`src/rtl/lsu_rv32i.sv`:
```
// RV32I load/store unit: accepts decoded memory ops from the core, drives a
// req/ready/rvalid word memory with byte enables and returns extended load data.
module lsu_rv32i #(
    parameter int ADDR_W = 32,
    parameter int DATA_W = 32
) (
    input  logic              clock,
    input  logic              reset,
    input  logic              lsu_valid,
    input  logic              lsu_load,
    input  logic              lsu_store,
    input  logic [2:0]        lsu_loadtype,
    input  logic [1:0]        lsu_storetype,
    input  logic [ADDR_W-1:0] lsu_addr,
    input  logic [DATA_W-1:0] lsu_wdata,
    output logic [DATA_W-1:0] lsu_rdata,
    output logic              lsu_done,
    output logic              lsu_busy,
    output logic              lsu_misalign,
    output logic              mem_req,
    output logic              mem_we,
    output logic [ADDR_W-1:0] mem_addr,
    output logic [3:0]        mem_be,
    output logic [DATA_W-1:0] mem_wdata,
    input  logic              mem_ready,
    input  logic              mem_rvalid,
    input  logic [DATA_W-1:0] mem_rdata
);

    typedef enum logic [2:0] {
        ST_IDLE = 3'd0,
        ST_REQ  = 3'd1,
        ST_WAIT = 3'd2,
        ST_DONE = 3'd3,
        ST_ERR  = 3'd4
    } state_t;

    function automatic logic is_misaligned(input logic       is_store,
                                           input logic [1:0] storetype,
                                           input logic [2:0] loadtype,
                                           input logic [1:0] k);
        logic result;
        result = 1'b0;
        if (is_store) begin
            case (storetype)
                2'b00:   result = 1'b0;
                2'b01:   result = k[0];
                default: result = (k != 2'b00);
            endcase
        end else begin
            case (loadtype)
                3'b000, 3'b011: result = 1'b0;
                3'b001, 3'b100: result = k[0];
                default:        result = (k != 2'b00);
            endcase
        end
        return result;
    endfunction

    function automatic logic [3:0] store_be(input logic [1:0] storetype,
                                            input logic [1:0] k);
        logic [3:0] result;
        case (storetype)
            2'b00:   result = 4'b0001 << k;
            2'b01:   result = 4'b0011 << k;
            default: result = 4'b1111;
        endcase
        return result;
    endfunction

    // Replicating the narrow value into every lane lets the byte enables pick it out.
    function automatic logic [DATA_W-1:0] store_data(input logic [1:0]        storetype,
                                                     input logic [DATA_W-1:0] wdata);
        logic [DATA_W-1:0] result;
        case (storetype)
            2'b00:   result = {4{wdata[7:0]}};
            2'b01:   result = {2{wdata[15:0]}};
            default: result = wdata;
        endcase
        return result;
    endfunction

    function automatic logic [DATA_W-1:0] load_extend(input logic [DATA_W-1:0] rdata,
                                                      input logic [2:0]        loadtype,
                                                      input logic [1:0]        k);
        logic [DATA_W-1:0] shifted;
        logic [DATA_W-1:0] result;
        shifted = rdata >> {k, 3'b000};
        case (loadtype)
            3'b000:  result = {{24{shifted[7]}}, shifted[7:0]};
            3'b001:  result = {{16{shifted[15]}}, shifted[15:0]};
            3'b011:  result = {24'h000000, shifted[7:0]};
            3'b100:  result = {16'h0000, shifted[15:0]};
            default: result = shifted;
        endcase
        return result;
    endfunction

    state_t            state_r;
    state_t            next_state_s;
    logic              accept_s;
    logic              misalign_s;
    logic              capture_s;
    logic              is_store_r;
    logic [2:0]        loadtype_r;
    logic [1:0]        offset_r;
    logic              mem_req_r;
    logic              mem_we_r;
    logic [ADDR_W-1:0] mem_addr_r;
    logic [3:0]        mem_be_r;
    logic [DATA_W-1:0] mem_wdata_r;
    logic [DATA_W-1:0] lsu_rdata_r;
    logic              lsu_done_r;
    logic              lsu_busy_r;
    logic              lsu_misalign_r;

    // Next-state decode; a simultaneous load+store request is taken as a store.
    always_comb begin
        next_state_s = state_r;
        accept_s     = lsu_valid & (lsu_load | lsu_store);
        misalign_s   = is_misaligned(lsu_store, lsu_storetype, lsu_loadtype, lsu_addr[1:0]);
        case (state_r)
            ST_IDLE: begin
                if (accept_s) begin
                    if (misalign_s) begin
                        next_state_s = ST_ERR;
                    end else begin
                        next_state_s = ST_REQ;
                    end
                end else begin
                    next_state_s = ST_IDLE;
                end
            end
            ST_REQ: begin
                if (mem_ready) begin
                    if (is_store_r) begin
                        next_state_s = ST_DONE;
                    end else begin
                        next_state_s = ST_WAIT;
                    end
                end else begin
                    next_state_s = ST_REQ;
                end
            end
            ST_WAIT: begin
                if (mem_rvalid) begin
                    next_state_s = ST_DONE;
                end else begin
                    next_state_s = ST_WAIT;
                end
            end
            ST_DONE: next_state_s = ST_IDLE;
            ST_ERR:  next_state_s = ST_IDLE;
            default: next_state_s = ST_IDLE;
        endcase
        capture_s = (state_r == ST_IDLE) && (next_state_s == ST_REQ);
    end

    // State, registered handshake outputs and the latched access fields.
    always_ff @(posedge clock) begin
        if (reset) begin
            state_r        <= ST_IDLE;
            is_store_r     <= 1'b0;
            loadtype_r     <= 3'b000;
            offset_r       <= 2'b00;
            mem_req_r      <= 1'b0;
            mem_we_r       <= 1'b0;
            mem_addr_r     <= {ADDR_W{1'b0}};
            mem_be_r       <= 4'b0000;
            mem_wdata_r    <= {DATA_W{1'b0}};
            lsu_rdata_r    <= {DATA_W{1'b0}};
            lsu_done_r     <= 1'b0;
            lsu_busy_r     <= 1'b0;
            lsu_misalign_r <= 1'b0;
        end else begin
            state_r        <= next_state_s;
            mem_req_r      <= (next_state_s == ST_REQ);
            lsu_done_r     <= (next_state_s == ST_DONE) || (next_state_s == ST_ERR);
            lsu_misalign_r <= (next_state_s == ST_ERR);
            lsu_busy_r     <= (next_state_s != ST_IDLE);
            if (capture_s) begin
                is_store_r  <= lsu_store;
                loadtype_r  <= lsu_loadtype;
                offset_r    <= lsu_addr[1:0];
                mem_we_r    <= lsu_store;
                mem_addr_r  <= {lsu_addr[ADDR_W-1:2], 2'b00};
                mem_be_r    <= lsu_store ? store_be(lsu_storetype, lsu_addr[1:0]) : 4'b1111;
                mem_wdata_r <= lsu_store ? store_data(lsu_storetype, lsu_wdata) : {DATA_W{1'b0}};
            end
            if ((state_r == ST_WAIT) && mem_rvalid) begin
                lsu_rdata_r <= load_extend(mem_rdata, loadtype_r, offset_r);
            end
        end
    end

    assign lsu_rdata    = lsu_rdata_r;
    assign lsu_done     = lsu_done_r;
    assign lsu_busy     = lsu_busy_r;
    assign lsu_misalign = lsu_misalign_r;
    assign mem_req      = mem_req_r;
    assign mem_we       = mem_we_r;
    assign mem_addr     = mem_addr_r;
    assign mem_be       = mem_be_r;
    assign mem_wdata    = mem_wdata_r;

endmodule

```
`config.mk`:
```
export PLATFORM = ihp-sg13g2
export DESIGN_NAME = lsu_rv32i
export DESIGN_NICKNAME = d
export VERILOG_FILES = /design/src/rtl/lsu_rv32i.sv
export SDC_FILE = /design/constraint.sdc
export NUM_CORES = 1
export LEC_CHECK = 0
export ABC_AREA = 0
export BUFFER_PORTS_ARGS = -buffer_cell sg13g2_buf_2
export CAP_MARGIN = 30
export CORE_ASPECT_RATIO = 0.6
export CORE_MARGIN = 20
export CORE_UTILIZATION = 30
export DETAILED_ROUTE_END_ITERATION = 6
export PLACE_DENSITY = 0.49
export SETUP_SLACK_MARGIN = 0.05
export SYNTH_ARGS = -nofsm -noshare
export SYNTH_HDL_FRONTEND = slang
export SYNTH_SLANG_ARGS = --single-unit
```
`constraint.sdc`:
```
create_clock -name clock -period 2.95 [get_ports clock]
set_input_delay 0.1475 -clock clock [delete_from_list [all_inputs] [get_ports clock]]
set_output_delay 0.1475 -clock clock [all_outputs]
set_load 0.005 [all_outputs]
```
==> reports/qor.yml, run 1 <==
viasPerCell: 5.43
worstPathMaxFanout: 8
antenna_found_initial: 0
timing.fmax_mhz: 587
antenna_cells: 0
drtPass1Iterations: 4
synth_common_cells: "dfrbpq_1, o21ai_1, a21oi_1, nand3_1, nor2_1"
place_area_mm2: 0.0133
startpoint_type: "flip-flop"
finalCritPeriodShare_pct: 57.8
vias: 5542
synth_ff_type: "dfrbpq_1"
detail-route-antenna-nets: 0
nWellTaps: 0
power.total_mw: 3.82
initial_core_util_pct: 30.8
grt_pass1_vias: 6199
final_util_pct: 40.8
max-vdd-ir-drop_mv: 4.43
first_iter_violations: 181
reg2regPathDepth: 9
fin_area_mm2: 0.0143
criticalPathCategory: "flip-flop to flip-flop"
holdPathStages: 3
hp-class: "input port to flip-flop"
htree_levels: 4
track_usage_pct: 7.37
slew_violations: 0
hold_violations: 0
power.density_mw_per_mm2: 267
synth_top_area_share_pct: 49.8
fin_nets: 1129
syn-instance-count: 655
drcViolationCount: 0
syn_to_final_growth_pct: 32.4
ys_warn_count: 1
die_area_mm2: 0.0534
die_h_um: 187
gp_congestion: 0.522
crit_arrival_ns: 1.88
num_io_pins: 213
p_leak_nw: 1370
grt_pass1_wl_mm: 43.5
required_ns: 3.12
portBuffers: 210
cts.hold.buffers_added: 15
coreArea_mm2: 0.0352
fin_skew_ns: 0.00558
routed_wl_mm: 30.2
drive_above_1_share_pct: 23.0
synth_area_leaders: "dfrbpq_1, o21ai_1, a21oi_1"
cts-resized-gates: 0
status: "finished with violations"
grt_max_degree: 17
yosysSeqAreaShare_pct: 49.8
routedWlPerCell_um: 29.6
synth_top_area_cell: "dfrbpq_1"
setup_viol: 0
yosysMostFrequentCell: "dfrbpq_1"
clock_latency_ns: 0.30
crit_path_end_kind: "flip-flop"
synth_area_mm2: 0.0108
maxSlewHeadroom_pct: 82.6
cap_violations: 0
rows: 38
drv_fanout: 1
fin_crit_ns: 1.70
overflow: 0
place_hpwl_mm: 25.2
clock_path_buffers: 2
worst_pin_slew_ns: 0.436
yosysUniqueCellTypes: 32
cts_sinks: 110
die_x_um: 285
rsz0062_at_grt: "no"
synth.avg_cell_area_um2: 16.5
clk_pin_slew_ns: 0.03
root_buffer: "buf_8"
ys_ff_latch: 110
violations: "max-fanout violations"
tns_ns: 0
cts_buffers: 17
cts_tree: "built"
cts_setup_buffers: 0
layer usage:
metal	up-vias	routed length (um)	GRT usage, %
Metal1	3001	-	-
Metal4	0	171	0
Metal2	2503	14400	15.5
Metal5	-	0	0
Metal3	38	15600	14.0
power breakdown:
part           internal, mW  switching (mW)
clock network         0.814           0.446
logic                 0.180           0.250
registers              2.10          0.0261
total                  3.10           0.722
worst max-delay path, stage by stage (launching register included):
cell	delay, ns
dfrbpq_1	0.24
nor2_2	0.10
and4_1	0.22
buf_1	0.17
buf_1	0.17
buf_1	0.17
buf_1	0.16
buf_1	0.18
nand3_1	0.11
a21oi_1	0.07
kinds of logic after synthesis:
group | after synthesis | share of synthesized area [%]
xor gates and xnor gates | 2 | 0.268
muxes | 34 | 5.88
and+or+nand+nor | 194 | 15.5
other | 2 | 0.134
buffers and inverters | 74 | 7.59
DFF | 110 | 49.8
AOI/OAI and AO/OA | 239 | 20.9
state kept, by name, summed over array words and instances, names as in the netlist:
name	flops
lsu_rdata	32
mem_wdata	32
mem_addr	30
mem_be	4
loadtype_r	3
state_r	3
offset_r	2
lsu_busy	1
lsu_done	1
mem_req	1
mem_we	1
metrics by stage:
step / cells / setup WS, ns / hold WS [ns]
CTS: 1020 / 1.25 / 0.00201
finish: 1021 / 1.25 / 0.0295
global route: 1021 / 1.08 / 0.00455
global placement: 986 / 1.14 / 0.289
detailed placement: 986 / 1.12 / 0.285
floorplan: 765 / 1.86 / 0.255
placed cells by master (no fill, tap or decap), types with 2 or more instances in the layout:
master	Yosys	routed
and4_1	2	2
nand3_1	53	53
a21oi_2	2	2
o21ai_1	107	107
a22oi_1	8	8
nand3b_1	2	2
nor3_1	10	10
nor2_2	4	4
mux2_1	33	33
a21oi_1	103	103
tiehi	1	110
nor2_1	42	42
dlygate4sd3_1	0	16
buf_2	23	210
buf_16	0	16
nor2b_1	29	29
xor2_1	2	2
buf_1	25	78
a21o_1	19	19
nand2b_1	9	9
dfrbpq_1	110	110
nand2_1	30	30
tielo	1	2
nor4_1	5	5
or2_1	2	2
inv_1	7	9
nand4_1	2	2
cell type report:
cell class,instances,area (um^2)
fillers,2255,20800
clock inverters,2,10.9
clock buffers,17,749
flip-flops and latches,110,5390
tie cells,112,813
inverters,7,38.1
repair buffers,304,2730
multi-input cells,469,4610
worst paths after layout:
| check | startpoint | end | slack [ns] |
|---|---|---|---|
| max | state_r[2] | mem_addr[27] | 1.25 |
| max reg2reg | state_r[2] | mem_addr[27] | 1.25 |
| min | lsu_addr[5] | mem_addr[5] | 0.03 |
| min reg2reg | mem_be[0] | mem_be[0] | 0.29 |
No activity file was read; power rests on OpenSTA's default activity.
==> run 2: changes to the inputs <==
clock period = 1.7 ns   (was 2.95 ns; I/O delays follow)
==> run 2 against run 1 <==
The flow still finishes with violations (max-fanout violations); sequential share of layout area is 1.3 points lower; non-clock buffer count up 34; routed wire length grew 1.2%; sequential cell count unchanged; count of clock-buffer cells in the layout did not move; first-iteration DRC count is 3.9% higher; clock skew up 0.0066 ns; die area stayed put; critical endpoint is now mem_addr[30]; largest cell class unchanged; highest routed layer unchanged.
==> reports/qor.yml, run 2 (synthesized netlist as in run 1, its figures left out) <==
place_area_mm2: 0.0134  # +0.91%
cp_num_buf_inv: 3  # -2
antenna_cells: 0  # unchanged
drv_fanout: 1  # unchanged
initial_core_util_pct: 30.8  # unchanged
status: "finished with violations"
p_leak_nw: 1350  # -1.5%
rsz0062_at_grt: "no"
worst_pin_slew_ns: 0.421  # -0.0147 ns
num_io_pins: 213  # unchanged
cts_setup_buffers: 0  # unchanged
fin_skew_ns: 0.0122  # +0.00658 ns
layout.cells.most_common: "buf_2"
wl_metal4_um: 59  # -65%
fin_crit_ns: 1.56  # -0.149 ns
die_h_um: 187  # unchanged
criticalPathCategory: "flip-flop to flip-flop"
clock_latency_ns: 0.30  # about the same
crit_arrival_ns: 1.74  # -0.14 ns
viasPerCell: 5.40  # -0.52%
cts_sinks: 110  # unchanged
drive_above_1_share_pct: 22.8  # -0.17 points
nWellTaps: 0  # unchanged
tns_ns: 0  # unchanged
root_buffer: "buf_8"
cap_violations: 0  # unchanged
startpoint_type: "flip-flop"
cts_buffers: 17  # unchanged
htree_levels: 4  # unchanged
hp-class: "input port to flip-flop"
wirelength_metal2_mm: 14.7  # +2.0%
slew_violations: 0  # unchanged
clock_path_buffers: 2  # unchanged
antenna_found_initial: 0  # unchanged
placedCellCount: 997  # +1.1%
finalCritPeriodShare_pct: 91.5  # +34 points
syn_to_final_growth_pct: 37.0
crit_path_end_kind: "flip-flop"
routed_wl_mm: 30.5  # +1.2%
portBuffers: 210  # unchanged
max_stage_delay_ns: 0.38  # +0.14 ns
grt_max_degree: 17  # unchanged
timing.fmax_mhz: 643  # +9.6%
die_x_um: 285  # unchanged
grt_pass1_vias: 6282  # +1.3%
coreArea_mm2: 0.0352  # unchanged
max-vdd-ir-drop_mv: 4.74  # +6.9%
fin_nets: 1163  # +3.0%
required_ns: 1.88  # -1.24 ns
rows: 38  # unchanged
violations: "max-fanout violations"
place_hpwl_mm: 25.4  # +0.89%
holdWs_ns: 0.0239  # -0.00561 ns
overflow: 0  # unchanged
critPathTopFamily: "buffers and inverters"
power.density_mw_per_mm2: 449  # +69%
clk_pin_slew_ns: 0.03  # about the same
maxSlewHeadroom_pct: 83.2  # +0.59 points
setup_viol: 0  # unchanged
first_iter_violations: 188  # +3.9%
cts_tree: "built"
routedWlPerCell_um: 29.0  # -2.1%
final_cell_mix: "buf_2, dfrbpq_1, tiehi"
vias: 5697  # +2.8%
fin_area_mm2: 0.0148  # +3.5%
layoutNonFillerInstCount: 1055  # +3.3%
crit_path_top_delay_cell: "dlygate4sd3_1"
cp_cell_sequence: "nor2_2, and4_1, buf_2, buf_2, nand3_1, a21oi_1, dlygate4sd3_1"
track_usage_pct: 7.47  # +0.10 points
die_area_mm2: 0.0534  # unchanged
drcViolationCount: 0  # unchanged
drtPass1Iterations: 4  # unchanged
route.metal3.wl_mm: 15.8  # +1.1%
crit_top_cell: "buf_2"
power.total_mw: 6.67  # +74%
hold_violations: 0  # unchanged
detail-route-antenna-nets: 0  # unchanged
worstPathMaxFanout: 8  # unchanged
gp_congestion: 0.515  # -1.3%
grt_pass1_wl_mm: 44.2  # +1.5%
[run 2: tightest hold or removal path, cell delays in order]
cell	delay [ns]
buf_2	0.06
a21oi_1	0.09
nor3_1	0.04
[run 2: layout make-up]
class	count	area, um^2
clock inverters	2	10.9
flip-flops and latches	110	5390
repair buffers	338	3230
fillers	2219	20300
multi-input cells	469	4610
tie cells	112	813
clock buffers	17	749
inverters	7	38.1
[run 2: metal layers]
layer   GRT usage (%)  part of all wire (%)  vias up
Metal5              0                     0        -
Metal4              0                  0.19        0
Metal3           14.1                    52       23
Metal2           15.9                    48     2602
Metal1              -                     -     3072
[run 2: final timing paths]
check / cells past startpoint / start / endpoint / slack, ns
setup / recovery: 7 / state_r[2] / mem_addr[30] / 0.14
hold / removal: 3 / mem_ready / state_r[1] / 0.02
setup reg to reg: 7 / state_r[2] / mem_addr[30] / 0.14
hold reg to reg: 2 / mem_be[0] / mem_be[0] / 0.29
[run 2: repair_timing]
action | 4_1_cts | 5_1_grt
hold buffers | 39 | 0
setup endpoints to repair | 0 | 1
gates resized for setup | 0 | 2
hold endpoints to repair | 38 | 0
[run 2: per-stage QoR]
stage	setup slack, ns	utilization (%)
CTS	0.0626	42.2
global placement	0.321	38.2
global route	0.0730	42.2
finish	0.145	42.2
detailed placement	0.297	38.2
floorplan	0.614	-
[run 2: power by group]
part | internal, mW | switching, mW | total [mW]
Sequential | 3.65 | 0.0446 | 3.70
Combinational | 0.347 | 0.442 | 0.789
Clock | 1.41 | 0.770 | 2.18
Total | 5.41 | 1.26 | 6.67
